[src/rtl/vga_pkg.sv]
// Shared VGA definitions: visible-area constants, color indices, fill FSM states.
package vga_pkg;

  localparam int HD         = 1280;
  localparam int VD         = 1024;
  localparam int FB_X_W     = 11;
  localparam int FB_Y_W     = 11;
  localparam int FB_COLOR_W = 2;

  typedef enum logic [FB_COLOR_W-1:0] {
    BLACK = 2'd0,
    WHITE = 2'd1,
    BLUE  = 2'd2,
    GREEN = 2'd3
  } color_t;

  typedef enum logic [1:0] {
    IDLE = 2'd0,
    FILL = 2'd1,
    DONE = 2'd2
  } fill_state_t;

  // Owner of the most recent contested write slot.
  typedef enum logic {
    RR_HOST = 1'b0,
    RR_FILL = 1'b1
  } rr_owner_t;

endpackage

[src/rtl/fb_rect_walker.sv]
// Raster walker for the fill engine: clamps the rectangle to the visible area,
// flags empty rectangles, and steps x/y one pixel per advance.
module fb_rect_walker #(
  parameter int X_W     = 11,
  parameter int Y_W     = 11,
  parameter int HD      = 1280,
  parameter int VD      = 1024,
  parameter int COLOR_W = 2
) (
  input  logic               i_clk,
  input  logic               i_arst,
  input  logic               i_load,
  input  logic [X_W-1:0]     i_x0,
  input  logic [X_W-1:0]     i_x1,
  input  logic [Y_W-1:0]     i_y0,
  input  logic [Y_W-1:0]     i_y1,
  input  logic [COLOR_W-1:0] i_color,
  input  logic               i_advance,
  output logic               o_empty,
  output logic               o_valid,
  output logic               o_last,
  output logic [X_W-1:0]     o_x,
  output logic [Y_W-1:0]     o_y,
  output logic [COLOR_W-1:0] o_color
);

  localparam logic [X_W-1:0] X_MAX = X_W'(HD - 1);
  localparam logic [Y_W-1:0] Y_MAX = Y_W'(VD - 1);

  logic [X_W-1:0]     w_x1c;
  logic [Y_W-1:0]     w_y1c;
  logic [X_W-1:0]     r_x0;
  logic [X_W-1:0]     r_x1c;
  logic [Y_W-1:0]     r_y1c;
  logic [X_W-1:0]     r_x;
  logic [Y_W-1:0]     r_y;
  logic [COLOR_W-1:0] r_color;
  logic               r_valid;

  // Clamp the far corner and detect rectangles that produce no pixels.
  always_comb begin
    w_x1c   = (i_x1 > X_MAX) ? X_MAX : i_x1;
    w_y1c   = (i_y1 > Y_MAX) ? Y_MAX : i_y1;
    o_empty = (i_x0 > w_x1c) || (i_y0 > w_y1c) || (i_x0 > X_MAX) || (i_y0 > Y_MAX);
  end

  // Raster counters: compare against the clamped bound before stepping, so they never wrap.
  always_ff @(posedge i_clk or posedge i_arst) begin
    if (i_arst) begin
      r_x0    <= '0;
      r_x1c   <= '0;
      r_y1c   <= '0;
      r_x     <= '0;
      r_y     <= '0;
      r_color <= '0;
      r_valid <= 1'b0;
    end else if (i_load && !o_empty) begin
      r_x0    <= i_x0;
      r_x1c   <= w_x1c;
      r_y1c   <= w_y1c;
      r_x     <= i_x0;
      r_y     <= i_y0;
      r_color <= i_color;
      r_valid <= 1'b1;
    end else if (i_advance && r_valid) begin
      if (o_last) begin
        r_valid <= 1'b0;
      end else if (r_x == r_x1c) begin
        r_x <= r_x0;
        r_y <= r_y + 1'b1;
      end else begin
        r_x <= r_x + 1'b1;
      end
    end
  end

  assign o_valid = r_valid;
  assign o_last  = r_valid && (r_x == r_x1c) && (r_y == r_y1c);
  assign o_x     = r_x;
  assign o_y     = r_y;
  assign o_color = r_color;

endmodule

[src/rtl/fb_write_arbiter.sv]
// Framebuffer write-port arbiter: shares one registered write port between host
// pixel writes and the rectangle-fill engine, round-robin on contested cycles.
//
// state | meaning
// IDLE  | no fill active; host owns the port
// FILL  | walker emitting pixels; contested cycles alternate host/fill
// DONE  | fill finished; fill_done_o pulses for this one cycle
module fb_write_arbiter #(
  parameter int X_W     = vga_pkg::FB_X_W,
  parameter int Y_W     = vga_pkg::FB_Y_W,
  parameter int HD      = vga_pkg::HD,
  parameter int VD      = vga_pkg::VD,
  parameter int COLOR_W = vga_pkg::FB_COLOR_W
) (
  input  logic               clk_i,
  input  logic               arst_i,
  input  logic               host_req_i,
  input  logic [X_W-1:0]     host_x_i,
  input  logic [Y_W-1:0]     host_y_i,
  input  logic [COLOR_W-1:0] host_color_i,
  output logic               host_gnt_o,
  input  logic               fill_start_i,
  input  logic [X_W-1:0]     fill_x0_i,
  input  logic [X_W-1:0]     fill_x1_i,
  input  logic [Y_W-1:0]     fill_y0_i,
  input  logic [Y_W-1:0]     fill_y1_i,
  input  logic [COLOR_W-1:0] fill_color_i,
  output logic               fill_busy_o,
  output logic               fill_done_o,
  output logic               fb_we_o,
  output logic [X_W-1:0]     fb_addr_x_o,
  output logic [Y_W-1:0]     fb_addr_y_o,
  output logic [COLOR_W-1:0] fb_color_o
);
  import vga_pkg::*;

  localparam logic [X_W-1:0] X_MAX = X_W'(HD - 1);
  localparam logic [Y_W-1:0] Y_MAX = Y_W'(VD - 1);

  fill_state_t        r_state, w_state_nxt;
  rr_owner_t          r_rr_last, w_rr_nxt;
  logic               w_load;
  logic               w_empty;
  logic               w_valid;
  logic               w_last;
  logic               w_fill_gnt;
  logic               w_host_ok;
  logic [X_W-1:0]     w_fx;
  logic [Y_W-1:0]     w_fy;
  logic [COLOR_W-1:0] w_fc;
  logic               r_we;
  logic [X_W-1:0]     r_x;
  logic [Y_W-1:0]     r_y;
  logic [COLOR_W-1:0] r_color;

  assign w_load    = (r_state == IDLE) && fill_start_i;
  assign w_host_ok = (host_x_i <= X_MAX) && (host_y_i <= Y_MAX);

  fb_rect_walker #(
    .X_W    (X_W),
    .Y_W    (Y_W),
    .HD     (HD),
    .VD     (VD),
    .COLOR_W(COLOR_W)
  ) u_walker (
    .i_clk    (clk_i),
    .i_arst   (arst_i),
    .i_load   (w_load),
    .i_x0     (fill_x0_i),
    .i_x1     (fill_x1_i),
    .i_y0     (fill_y0_i),
    .i_y1     (fill_y1_i),
    .i_color  (fill_color_i),
    .i_advance(w_fill_gnt),
    .o_empty  (w_empty),
    .o_valid  (w_valid),
    .o_last   (w_last),
    .o_x      (w_fx),
    .o_y      (w_fy),
    .o_color  (w_fc)
  );

  // State and round-robin history registers.
  always_ff @(posedge clk_i or posedge arst_i) begin
    if (arst_i) begin
      r_state   <= IDLE;
      r_rr_last <= RR_FILL;
    end else begin
      r_state   <= w_state_nxt;
      r_rr_last <= w_rr_nxt;
    end
  end

  // Next state and per-cycle grant; rr history moves only when both sides want the port.
  always_comb begin
    w_state_nxt = r_state;
    w_rr_nxt    = r_rr_last;
    host_gnt_o  = host_req_i;
    w_fill_gnt  = 1'b0;
    case (r_state)
      IDLE: begin
        if (fill_start_i) w_state_nxt = w_empty ? DONE : FILL;
      end
      FILL: begin
        if (!host_req_i) begin
          w_fill_gnt = w_valid;
        end else if (r_rr_last == RR_FILL) begin
          w_rr_nxt = RR_HOST;
        end else begin
          host_gnt_o = 1'b0;
          w_fill_gnt = w_valid;
          w_rr_nxt   = RR_FILL;
        end
        if (w_fill_gnt && w_last) w_state_nxt = DONE;
      end
      DONE: begin
        w_state_nxt = IDLE;
      end
      default: begin
        w_state_nxt = IDLE;
      end
    endcase
  end

  // Write port register: one cycle behind the grant; off-screen host writes are swallowed.
  always_ff @(posedge clk_i or posedge arst_i) begin
    if (arst_i) begin
      r_we    <= 1'b0;
      r_x     <= '0;
      r_y     <= '0;
      r_color <= '0;
    end else if (host_gnt_o) begin
      r_we    <= w_host_ok;
      r_x     <= host_x_i;
      r_y     <= host_y_i;
      r_color <= host_color_i;
    end else if (w_fill_gnt) begin
      r_we    <= 1'b1;
      r_x     <= w_fx;
      r_y     <= w_fy;
      r_color <= w_fc;
    end else begin
      r_we    <= 1'b0;
    end
  end

  assign fill_busy_o = (r_state != IDLE);
  assign fill_done_o = (r_state == DONE);
  assign fb_we_o     = r_we;
  assign fb_addr_x_o = r_x;
  assign fb_addr_y_o = r_y;
  assign fb_color_o  = r_color;

endmodule

[config.mk]
export PLATFORM = asap7
export DESIGN_NAME = fb_write_arbiter
export DESIGN_NICKNAME = d
export VERILOG_FILES = /design/src/rtl/vga_pkg.sv /design/src/rtl/fb_rect_walker.sv /design/src/rtl/fb_write_arbiter.sv
export SDC_FILE = /design/constraint.sdc
export NUM_CORES = 1
export LEC_CHECK = 0
export ABC_CLOCK_PERIOD_IN_PS = 1220
export BUFFER_PORTS_ARGS = -buffer_cell BUFx2_ASAP7_75t_R
export CORE_UTILIZATION = 30
export CORNER = WC
export CTS_BUF_LIST = BUFx16f_ASAP7_75t_R
export DETAILED_ROUTE_END_ITERATION = 16
export GPL_ROUTABILITY_DRIVEN = 0
export PLACE_DENSITY = 0.5
export SETUP_SLACK_MARGIN = 10.0
export SYNTH_ARGS = -nofsm -noshare
export SYNTH_HDL_FRONTEND = slang
export SYNTH_SLANG_ARGS = --single-unit
[constraint.sdc]
# times in ps, capacitances in fF
create_clock -name clk_i -period 1220 [get_ports clk_i]
set_input_delay 183 -clock clk_i [delete_from_list [all_inputs] [get_ports clk_i]]
set_output_delay 183 -clock clk_i [all_outputs]
set_load 1 [all_outputs]
# Word level (Yosys, flattened, before mapping)
# Index checks and enable logic that the tools add are counted.
[word_totals] reg_bits=86 inputBits=74
[op_classes] n_addsub=2 magnitude_cmp=8 n_eq_ne=7 n_mux=33 n_reduce_logical=22
[op_table] cell="11-bit two-way mux" count=14
[op_table] cell="11-bit by 1-bit adder with 11-bit output, second input constant" count=2
[op_table] cell="11-bit equality test" count=2
[op_table] cell="11-bit by 10-bit > comparator with 1-bit output, second input constant" count=2
[op_table] cell="11-bit > comparator" count=2
[op_table] cell="11-bit > comparator, second input constant" count=2
[op_table] cell="1-bit two-way mux" count=13
[op_table] cell="11-bit by 10-bit <= comparator with 1-bit output, second input constant" count=1
[op_table] cell="11-bit <= comparator, second input constant" count=1
[op_table] cell="2-bit two-way mux" count=5
[op_table] cell="2-bit nonzero test" count=5
[op_table] cell="2-bit AND reduction" count=4
[op_table] cell="1-bit logical AND" count=7
[op_table] cell="2-bit inequality test, second input constant" count=2
[op_table] cell="2-bit one-hot mux with 2 select lines" count=1
[op_table] cell="1-bit logical OR" count=3
[op_table] cell="3-bit AND reduction" count=1
[op_table] cell="2-bit by 1-bit equality test with 1-bit output, second input constant" count=1
[op_table] cell="2-bit equality test, second input constant" count=1
[op_table] cell="2-bit zero test" count=1
[op_table] cell="2-bit by 1-bit inequality test with 1-bit output, second input constant" count=1
[op_table] cell="1-bit zero test" count=1

# Depth between registers and ports, before layout
# Gate-level depths: netlist (run 1).
[depth] ltp_word=10 depth_mapped=12 mapped_depth_nobuf=8

# Hierarchy
# From an unflattened synthesis (run 1), not the netlist that was laid out.
[unflattened] hier_cells=653 area_unflattened_um2=86.532
[by_module_without_submodules] module="fb_rect_walker" n_inst=1 cells_each=462 area_per_inst_um2=61.469 seq_area_each_um2=21.608
[by_module_without_submodules] module="fb_write_arbiter" n_inst=1 cells_each=191 area_per_inst_um2=25.063 seq_area_each_um2=10.614

# Least setup slack after synthesis (run 1)
# No wires, ideal clock.
[synth_timing] path_type="input -> register" start="in fill_x1_i[9]" end="reg u_walker.r_x[9], in the netlist u_walker.o_x[9]" arrival_ps=605.2 required_ps=1185.5 slack_ps=580.3 cell_stages=11 n_path_buf=4 path_cell_list="BUFx6f -> OAI21x1 -> BUFx6f -> AO21x1 -> OA21x2 -> AND4x1 -> AO221x1 -> BUFx3 -> BUFx3 -> AND4x1 -> AO211x2"
[synth_via] elab_chain_cells=10 elab_cells_between_ends=12 cone_classes="order compare (2); eq/ne (1); mux (2); reduce/logical (7)"
[synth_lines] element="start, declared" line="fb_write_arbiter.sv:24" source="input logic [X_W-1:0] fill_x1_i,"
[synth_lines] element="11-bit > comparator" line="fb_rect_walker.sv:42" source="w_x1c = (i_x1 > X_MAX) ? X_MAX : i_x1;"
[synth_lines] element="11-bit two-way mux *" line="fb_rect_walker.sv:42"
[synth_lines] element="11-bit > comparator *" line="fb_rect_walker.sv:44" source="o_empty = (i_x0 > w_x1c) || (i_y0 > w_y1c) || (i_x0 > X_MAX) || (i_y0 > Y_MAX);"
[synth_lines] element="1-bit logical OR * (3 in series)" line="fb_rect_walker.sv:44"
[synth_lines] element="1-bit zero test *" line="fb_rect_walker.sv:57" source="end else if (i_load && !o_empty) begin"
[synth_lines] element="1-bit logical AND *" line="fb_rect_walker.sv:57"
[synth_lines] element="2-bit by 1-bit inequality test with 1-bit output (no line) or 2-bit nonzero test (tied branches)"
[synth_lines] element="2-bit AND reduction (no line)"
[synth_lines] element="end signal, assigned" line="fb_rect_walker.sv:61" source="r_x <= i_x0;"
[synth_lines] element="end signal, assigned" line="fb_rect_walker.sv:69" source="r_x <= r_x0;"
[synth_lines] element="end signal, assigned" line="fb_rect_walker.sv:72" source="r_x <= r_x + 1'b1;"
[synth_lines] element="end, declared" line="fb_rect_walker.sv:35" source="logic [X_W-1:0] r_x;"
# Mark *: on every way between the ends. The rest lies on a longest branch, timed or not.
# A chain may end at the register's enable or synchronous reset.

# Worst setup path after layout (run 1)
[layout_timing] start="in fill_y1_i[10]" end="reg u_walker.r_y[2], in the netlist u_walker.o_y[2]"
[layout_via] elab_chain_cells=10 elab_cells_between_ends=13 cone_classes="order compare (2); eq/ne (1); mux (2); reduce/logical (8)"
[layout_lines] element="start, declared" line="fb_write_arbiter.sv:26" source="input logic [Y_W-1:0] fill_y1_i,"
[layout_lines] element="11-bit by 10-bit > comparator with 1-bit output" line="fb_rect_walker.sv:43" source="w_y1c = (i_y1 > Y_MAX) ? Y_MAX : i_y1;"
[layout_lines] element="11-bit two-way mux *" line="fb_rect_walker.sv:43"
[layout_lines] element="11-bit > comparator *" line="fb_rect_walker.sv:44"
[layout_lines] element="1-bit logical OR * (3 in series)" line="fb_rect_walker.sv:44"
[layout_lines] element="1-bit zero test *" line="fb_rect_walker.sv:57"
[layout_lines] element="1-bit logical AND *" line="fb_rect_walker.sv:57"
[layout_lines] element="2-bit by 1-bit inequality test with 1-bit output (no line) or 2-bit nonzero test (tied branches)"
[layout_lines] element="3-bit AND reduction (no line)"
[layout_lines] element="end signal, assigned" line="fb_rect_walker.sv:62" source="r_y <= i_y0;"
[layout_lines] element="end signal, assigned" line="fb_rect_walker.sv:70" source="r_y <= r_y + 1'b1;"
[layout_lines] element="end, declared" line="fb_rect_walker.sv:36" source="logic [Y_W-1:0] r_y;"
# Marks and branches as above.

==> results.cfg, run 1 <==
[clock_network]
cts_tree = done
clock-sinks = 85
clkSlewWorstSetupHoldPaths_ps = 16
htreeDepth = 3
postCtsHoldBufs = 0
cts_resized = 0
clk_latency_ps = 67
root_buffer = BUFx16f
numCtsBuffers = 9
post-cts-setup-buffers = 0
clockBufferDepth = 2

[worst_hold_path]
hold_start = u_walker.r_y1c[6]$_DFFE_PP0P_
hold_class = reg2reg
min_delay_worst_endpoint = u_walker.r_y1c[6]$_DFFE_PP0P_
whs_path_depth = 1

[placement]
io_buffer_count = 101
dp_hpwl_mm = 1.49
placed_area_um2 = 96.2
post-place-ws_ps = 296
dp.cells = 872

[synthesis]
synthDistinctLibCells = 43
synth_warnings = 1
ys_top_cells_by_area = DFFASRHQNx1, AO221x1, NOR2x1
synth_top_area_share_pct = 37.8
avgSynthCellArea_um2 = 0.141
post-synth-top-area-cell = DFFASRHQNx1
async_flop_share_pct = 100
yosys-top-cells-count = DFFASRHQNx1, INVx1, NOR2x1
yosys.cell_count.top_type = DFFASRHQNx1
syn_area_um2 = 85.2
synthCells = 602
synth-main-ff-cell = DFFASRHQNx1
synth_seq_area_share_pct = 37.8
ys_ff_latch = 85

[timing]
worst_pin_slew_ps = 265
fin_setup_tns_ps = 0
hold_violations = 0
worst_slack_ps = 357
whs_ps = 87.4
setup_viol = 0
slew_viol_final = 0
fin_skew_ps = 5.48
max_freq_mhz = 1160
period_share_pct = 70.7
finalCriticalPeriod_ps = 863
relSlewSlack_pct = 17.2
rsz0062_at_grt = false

[floorplanning]
num_rows = 62
fp.dieW_um = 18.8
start_util_pct = 30.3
die_y_um = 18.8
ios = 102
dieArea_um2 = 355
core_um2 = 281

[power_and_ir_drop]
powerDensity_mw_per_mm2 = 2830
p_seq_share_pct = 41.3
netSwitchingFraction_pct = 31.9
p_sw_mw = 0.0899
cell_internal_pwr_mw = 0.191
vdd_drop_max_uv = 870
p_leak_nw = 885
pwr-share-comb_pct = 34.8
clock_power_share_pct = 23.8

[grt]
first_global_vias = 5614
grt_pass1_wl_mm = 3.03
grt_usage_pct = 6.61
grt_start_max_net_pins = 54
grt-ovfl-total = 0

[finish]
fill_cells = 1406
area_delta_synth_final_pct = 16.9
diodes = 0
layoutNonFillerInstCount = 887
layout.nets = 833
layout-drive-gt1-share_pct = 31.7
stdcell_area_um2 = 99.5

[route]
vias = 6138
wl_per_cell_um = 2.21
m3WireLength_um = 844
drc = 0
final_antenna_net_count = 0
vias_per_cell = 6.92
dr.pass1.iters = 5
drt-m2-wl_um = 937
drtIter0Drc = 152
wl_mm = 1.96
m4_length_um = 108

[critical_path]
cp.buffers_inverters = 3
reg2reg_depth = 8
cp.required_ps = 1250
r2r_start = u_walker.o_x[0]$_DFFE_PP0P_
criticalPathCategory = in2reg
crit_slowest_cell = OR3x1
worstPathArrival_ps = 893
cp_slowest_stage_delay_ps = 139
crit_fanout = 22
endpoint_kind = register
cp_top_family = simple AND/OR/NAND/NOR gates
start_kind = input port
reg2reg_slack_ps = 527
cpMostUsedCell = BUFx2
r2r-end = u_walker.o_y[4]$_DFFE_PP0P_
crit_chain = BUFx2, NOR2x1, AND2x2, OR3x1, OR4x1, AND3x1, AOI22x1, BUFx2, OR3x1, BUFx2, AO21x2

[job]
max_cap_viol_count = 0

[status]
status = completed
==> how the worst max path moves through the flow <==
stage	startpoint	cells after the start	endpoint
CTS	fill_y1_i[10]	11	u_walker.o_y[2]$_DFFE_PP0P_
floorplan	arst_i	1	r_rr_last$_DFFE_PP1P_
finish	fill_y1_i[10]	11	u_walker.o_y[2]$_DFFE_PP0P_
global placement	fill_y1_i[10]	11	u_walker.o_y[2]$_DFFE_PP0P_
global route	fill_y1_i[10]	11	u_walker.o_y[2]$_DFFE_PP0P_
detailed placement	fill_y1_i[10]	11	u_walker.o_y[2]$_DFFE_PP0P_
==> sequential cells by signal, indices dropped and copies added (netlist names) <==
register          cells
fb_addr_y_o          11
u_walker.o_x         11
u_walker.o_y         11
fb_color_o            2
u_walker.o_color      2
r_rr_last             1
u_walker.r_x1c       11
u_walker.r_x0        11
fb_addr_x_o          11
r_state               2
fb_we_o               1
u_walker.r_y1c       10
u_walker.o_valid      1
==> stage by stage <==
stage | utilization, % | total power [mW]
after detailed placement | 34.2 | 0.217
final | 35.4 | 0.282
after global placement | 34.2 | 0.216
after floorplan | - | 0.202
after global routing | 35.4 | 0.294
after CTS | 35.4 | 0.284
==> cells in the final DEF, fill, tap and decap left out, drive strengths merged, types with 7 or more instances in the layout <==
cell type  instances
OR3               20
BUF              119
AND3              11
XOR2              33
AO21              34
TIEHI             85
OA31               8
NAND2             17
AO221             36
INV               77
NOR2              53
OR4               23
OAI21              9
AOI21             24
OR2                7
AND2              19
AO22               8
DFFASRHQN         85
OA21              25
AND4              36
==> cell type report <==
type	count	area (um2)	share of cell area [%]
Inverter	71	3.18	3.19
Clock buffer	9	2.89	2.90
Tie cell	85	3.72	3.74
Sequential cell	85	32.2	32.4
Multi-Input combinational cell	397	45.5	45.7
Timing Repair Buffer	110	8.02	8.06
Clock inverter	6	0.408	0.410
Tap cell	124	3.62	3.63
==> metal layers <==
layer,part of all wire (%),global-route usage [%]
M2,48,17.7
M3,43,11.4
M4,5.5,1.31
M5,3.7,2.29
M6,0,0
M7,0,0
==> power groups by stage <==
| stage | registers [mW] | logic (mW) | clock network, mW |
|---|---|---|---|
| 6_report | 0.117 | 0.0983 | 0.0672 |
| 5_1_grt | 0.119 | 0.104 | 0.0707 |
| 4_1_cts | 0.117 | 0.0990 | 0.0685 |
| 3_5_place_dp | 0.118 | 0.0986 | 0 |
| 3_3_place_gp | 0.118 | 0.0985 | 0 |
| 2_1_floorplan | 0.107 | 0.0942 | 0 |
==> cell families (layout without fill, tap and decap cells) <==
group                      count (synthesis)  after routing  share of synthesized area, %
AOI/OAI and AO/OA                        161            161                          23.9
xor gates and xnor gates                  39             39                          7.43
adders and majority gates                  3              3                         0.462
buffers and inverters                    119            196                          8.71
DFF                                       85             85                          37.8
other                                      1             85                        0.0514
and+or+nand+nor                          194            194                          21.6
No activity file was read; power rests on OpenSTA's default activity.
==> run 2, diff against run 1 <==
--- a/config.mk
+++ b/config.mk
@@ -5,14 +5,14 @@
 export SDC_FILE = /design/constraint.sdc
 export NUM_CORES = 1
 export LEC_CHECK = 0
-export ABC_CLOCK_PERIOD_IN_PS = 1220
+export ABC_CLOCK_PERIOD_IN_PS = 700
 export BUFFER_PORTS_ARGS = -buffer_cell BUFx2_ASAP7_75t_R
 export CORE_UTILIZATION = 30
 export CORNER = WC
 export CTS_BUF_LIST = BUFx16f_ASAP7_75t_R
 export DETAILED_ROUTE_END_ITERATION = 16
 export GPL_ROUTABILITY_DRIVEN = 0
-export PLACE_DENSITY = 0.5
+export PLACE_DENSITY = 0.52
 export SETUP_SLACK_MARGIN = 10.0
 export SYNTH_ARGS = -nofsm -noshare
 export SYNTH_HDL_FRONTEND = slang
==> constraint.sdc (replaced) <==
# times in ps, capacitances in fF
create_clock -name clk_i -period 700 [get_ports clk_i]
set_input_delay 105 -clock clk_i [delete_from_list [all_inputs] [get_ports clk_i]]
set_output_delay 105 -clock clk_i [all_outputs]
set_load 1 [all_outputs]
==> run 2 against run 1 <==
Net effect:
- critical endpoint is now u_walker.o_y[4]$_DFFE_PP0P_
- sequential cell count unchanged
- final cell count increased by 0.79%
- core utilization increased by 0.30 points
- total power increased by 77%
- final area increased by 0.85%
- clock power increased by 85%
- first-iteration DRC count increased by 46%
- hold slack got worse by 9.6 ps
- critical path depth decreased by 3
- critical path type is now reg2reg
==> results.cfg, run 2 (synthesis gave the netlist of run 1 again) <==
[clock_network]
clock-sinks = 85
cts_resized = 0
clockBufferDepth = 2
clkSlewWorstSetupHoldPaths_ps = 18
clk_latency_ps = 68
htreeDepth = 3
cts_tree = done
post-cts-setup-buffers = 0
root_buffer = BUFx16f
postCtsHoldBufs = 0
numCtsBuffers = 9

[floorplanning]
fp.dieW_um = 18.8
num_rows = 62
dieArea_um2 = 355
start_util_pct = 30.3
die_y_um = 18.8
core_um2 = 281
ios = 102

[finish]
multi_input_area_um2 = 45.5
stdcell_area_um2 = 100
fill_cells = 1458
regArea_um2 = 32.2
diodes = 0
layout-drive-gt1-share_pct = 32.3
layout.nets = 839
layoutNonFillerInstCount = 894
finish.utilization_pct = 35.7
layout_common_cells = BUFx2, DFFASRHQNx1, TIEHIx1
final_common_cell = BUFx2
area_delta_synth_final_pct = 17.9

[placement]
dp.cells = 878
post-place-ws_ps = 38.7
io_buffer_count = 101
placed_area_um2 = 96.9
dp_hpwl_mm = 1.51

[power_and_ir_drop]
p_seq_share_pct = 40.4
netSwitchingFraction_pct = 32.3
vdd_drop_max_uv = 1590
cell_internal_pwr_mw = 0.336
powerDensity_mw_per_mm2 = 4970
pwr-share-comb_pct = 34.9
p_sw_mw = 0.161
clock_power_share_pct = 24.8
p_leak_nw = 904
fin_total_pwr_mw = 0.498

[worst_hold_path]
hold_class = in2reg
hold_start = host_x_i[10]

[grt]
grt_usage_pct = 6.82
grt-ovfl-total = 0
grt_start_max_net_pins = 49
first_global_vias = 5765
grt_pass1_wl_mm = 3.10

[timing]
slew_viol_final = 0
relSlewSlack_pct = 27.5
whs_ps = 77.8
period_share_pct = 87.9
fin_setup_tns_ps = 0
rsz0062_at_grt = false
max_freq_mhz = 1620
worst_pin_slew_ps = 232
setup_viol = 0
hold_violations = 0
worst_slack_ps = 84.6
fin_skew_ps = 6.02
finalCriticalPeriod_ps = 615

[route]
vias = 6155
wl_per_cell_um = 2.24
m4_length_um = 153
wl_mm = 2.00
m3WireLength_um = 836
final_antenna_net_count = 0
dr.pass1.iters = 4
vias_per_cell = 6.88
routed.top_layer = M5
drc = 0
drt-m2-wl_um = 934
drtIter0Drc = 222

[job]
max_cap_viol_count = 0

[critical_path]
criticalPathCategory = reg2reg
cp-startpoint = u_walker.o_x[0]$_DFFE_PP0P_
cp_slowest_stage_delay_ps = 143
crit_slowest_cell = DFFASRHQNx1
start_kind = register
r2r_start = u_walker.o_x[0]$_DFFE_PP0P_
worstPathArrival_ps = 648
cp.required_ps = 733
crit_chain = XOR2x2, OR4x1, OR3x1, OA21x2, NAND2x2, OR5x1, XOR2x2, AO21x1
endpoint_kind = register
cpMostUsedCell = XOR2x2
crit_fanout = 11

[status]
status = completed
run 2: metal layers:
metal / up-vias / track usage, %
M6: 0 / 0
M4: 66 / 2.07
M3: 281 / 11.7
M7: - / 0
M1: 2364 / -
M2: 3444 / 17.6
M5: 0 / 2.34
run 2: layout make-up:
class | count | share of cell area [%]
clock buffers | 9 | 2.88
clock inverters | 7 | 0.610
inverters | 71 | 3.17
multi-input cells | 397 | 45.3
flip-flops and latches | 85 | 32.1
well taps | 124 | 3.60
tie cells | 85 | 3.70
repair buffers | 116 | 8.63
run 2: final timing paths:
path / endpoint / depth (start not counted) / slack [ps]
worst min-delay path: fb_we_o$_DFF_PP0_ / 3 / 78
worst max-delay path: u_walker.o_y[4]$_DFFE_PP0P_ / 8 / 85
min in group asynchronous: fb_addr_x_o[0]$_DFFE_PP0P_ / 2 / 81
worst min register to register: u_walker.r_x0[0]$_DFFE_PP0P_ / 1 / 88
max in group asynchronous: u_walker.r_y1c[1]$_DFFE_PP0P_ / 3 / 444
worst max register to register: u_walker.o_y[4]$_DFFE_PP0P_ / 8 / 85
run 2: worst max-delay path, delay by kind of cell (launching register included):
kind                      cells  cell delay (ps)
AOI/OAI and AO/OA             2              104
xor gates and xnor gates      2              127
DFF                           1              143
and+or+nand+nor               4              203
run 2: power groups by stage:
| stage | clock network (mW) | registers (mW) | logic (mW) |
|---|---|---|---|
| floorplan | 0 | 0.187 | 0.164 |
| global route | 0.129 | 0.205 | 0.184 |
| finish | 0.124 | 0.201 | 0.174 |
| detailed placement | 0 | 0.204 | 0.175 |
| CTS | 0.125 | 0.202 | 0.175 |
| global placement | 0 | 0.203 | 0.175 |
==> run 3, diff against run 2 <==
--- a/config.mk
+++ b/config.mk
@@ -7,12 +7,14 @@
 export LEC_CHECK = 0
 export ABC_CLOCK_PERIOD_IN_PS = 700
 export BUFFER_PORTS_ARGS = -buffer_cell BUFx2_ASAP7_75t_R
+export CELL_PAD_IN_SITES_DETAIL_PLACEMENT = 1
+export CELL_PAD_IN_SITES_GLOBAL_PLACEMENT = 2
 export CORE_UTILIZATION = 30
 export CORNER = WC
 export CTS_BUF_LIST = BUFx16f_ASAP7_75t_R
 export DETAILED_ROUTE_END_ITERATION = 16
 export GPL_ROUTABILITY_DRIVEN = 0
-export PLACE_DENSITY = 0.52
+export PLACE_DENSITY = 0.7
 export SETUP_SLACK_MARGIN = 10.0
 export SYNTH_ARGS = -nofsm -noshare
 export SYNTH_HDL_FRONTEND = slang
==> run 3 against run 2 <==
Net effect:
- first-iteration DRC count decreased by 13%
- final cell count increased by 0.11%
- global-route usage is 0.55 points higher
- routed wire length grew 6.5%
- final area fell by 0.23%
- setup slack got worse by 5.5 ps
- die area is the same
- critical path depth did not move
- core utilization down 0.083 points
- total power decreased by 0.92%
- count of clock-buffer cells in the layout unchanged
- critical endpoint unchanged
==> results.cfg, run 3 (synthesis gave the netlist of run 1 again) <==
[status]
status = completed

[floorplanning]
core_um2 = 281
start_util_pct = 30.3
dieArea_um2 = 355
ios = 102
num_rows = 62
die_y_um = 18.8
fp.dieW_um = 18.8

[power_and_ir_drop]
netSwitchingFraction_pct = 32.0
p_sw_mw = 0.158
pwr-share-comb_pct = 36.2
cell_internal_pwr_mw = 0.335
vdd_drop_max_uv = 1560
p_seq_share_pct = 40.5
clock_power_share_pct = 23.2
p_leak_nw = 897
powerDensity_mw_per_mm2 = 4930

[route]
vias = 6308
vias_per_cell = 7.05
drtIter0Drc = 193
wl_per_cell_um = 2.38
dr.pass1.iters = 4
final_antenna_net_count = 0
wl_mm = 2.13
drc = 0

[grt]
first_global_vias = 6135
grt_pass1_wl_mm = 3.36
grt-ovfl-total = 0
grt_start_max_net_pins = 62
grt_usage_pct = 7.36

[clock_network]
postCtsHoldBufs = 0
htreeDepth = 3
cts_resized = 0
clockBufferDepth = 2
root_buffer = BUFx16f
clkSlewWorstSetupHoldPaths_ps = 17
post-cts-setup-buffers = 0
numCtsBuffers = 9
clk_latency_ps = 66
clock-sinks = 85
cts_tree = done

[timing]
setup_viol = 0
worst_pin_slew_ps = 249
slew_viol_final = 0
fin_skew_ps = 5.06
rsz0062_at_grt = false
finalCriticalPeriod_ps = 621
period_share_pct = 88.7
relSlewSlack_pct = 22.2
max_freq_mhz = 1610
hold_violations = 0
fin_setup_tns_ps = 0

[finish]
layoutNonFillerInstCount = 895
area_delta_synth_final_pct = 17.6
layout.nets = 841
final_common_cell = BUFx2
layout-drive-gt1-share_pct = 32.0
fill_cells = 1656
diodes = 0
layout_common_cells = BUFx2, DFFASRHQNx1, TIEHIx1

[critical_path]
endpoint_kind = register
cp-startpoint = u_walker.o_x[0]$_DFFE_PP0P_
r2r_start = u_walker.o_x[0]$_DFFE_PP0P_
crit_fanout = 11
criticalPathCategory = reg2reg
start_kind = register
cp.required_ps = 732
worstPathArrival_ps = 653

[worst_hold_path]
hold_start = host_x_i[3]
hold_class = in2reg

[placement]
io_buffer_count = 101
dp.cells = 880
dp_hpwl_mm = 1.64

[job]
max_cap_viol_count = 0
run 3: critical path, stage by stage (launching register included):
cell and delay [ps]:
DFFASRHQNx1 142, XOR2x2 60, OR4x1 53, OR3x1 81, INVx3 45, NAND2x2 40
OR5x1 81, XOR2x2 53, AO21x1 27
run 3: layer usage:
| layer | wire length, um | track usage, % | vias up | share of wire, % |
|---|---|---|---|---|
| M4 | 127 | 1.51 | 65 | 6.0 |
| M5 | 81 | 2.55 | 0 | 3.8 |
| M6 | 0 | 0 | 0 | 0 |
| M7 | 0 | 0 | - | 0 |
| M2 | 972 | 18.8 | 3602 | 46 |
| M1 | - | - | 2364 | - |
| M3 | 952 | 13.3 | 277 | 45 |
run 3: final timing paths:
path                       slack (ps)                            end  depth (start not counted)
setup / recovery                   79    u_walker.o_y[4]$_DFFE_PP0P_                          8
hold / removal                     79     fb_addr_x_o[3]$_DFFE_PP0P_                          2
setup reg to reg                   79    u_walker.o_y[4]$_DFFE_PP0P_                          8
hold reg to reg                    87   u_walker.r_x0[0]$_DFFE_PP0P_                          1
max in group asynchronous         446  u_walker.r_x1c[7]$_DFFE_PP0P_                          3
min in group asynchronous          81     fb_addr_x_o[3]$_DFFE_PP0P_                          2
run 3: stage by stage:
stage	setup WS, ps	util, %	hold slack (ps)	power, mW	area [um2]
final	79.1	35.6	79.3	0.494	100
after floorplan	76.2	-	83.7	0.351	88.9
after CTS	73.9	35.6	76.9	0.497	100
after global placement	56.3	34.5	87.2	0.379	97.0
after global routing	58.6	35.6	76.9	0.512	100
after detailed placement	48.6	34.5	87.7	0.382	97.0
run 3: power by group through the flow:
stage / logic [mW] / registers, mW / clock network (mW)
2_1_floorplan: 0.164 / 0.187 / 0
3_3_place_gp: 0.178 / 0.201 / 0
3_5_place_dp: 0.179 / 0.202 / 0
4_1_cts: 0.180 / 0.201 / 0.116
5_1_grt: 0.189 / 0.203 / 0.120
6_report: 0.179 / 0.200 / 0.115
run 3: final cells by class:
class                   instances  area, um2  area share (%)
inverters                      71       3.18            3.17
multi-input cells             397       45.5            45.4
repair buffers                118       8.73            8.72
tie cells                      85       3.72            3.71
clock buffers                   9       2.89            2.88
well taps                     124       3.62            3.61
clock inverters                 6      0.306           0.306
flip-flops and latches         85       32.2            32.2
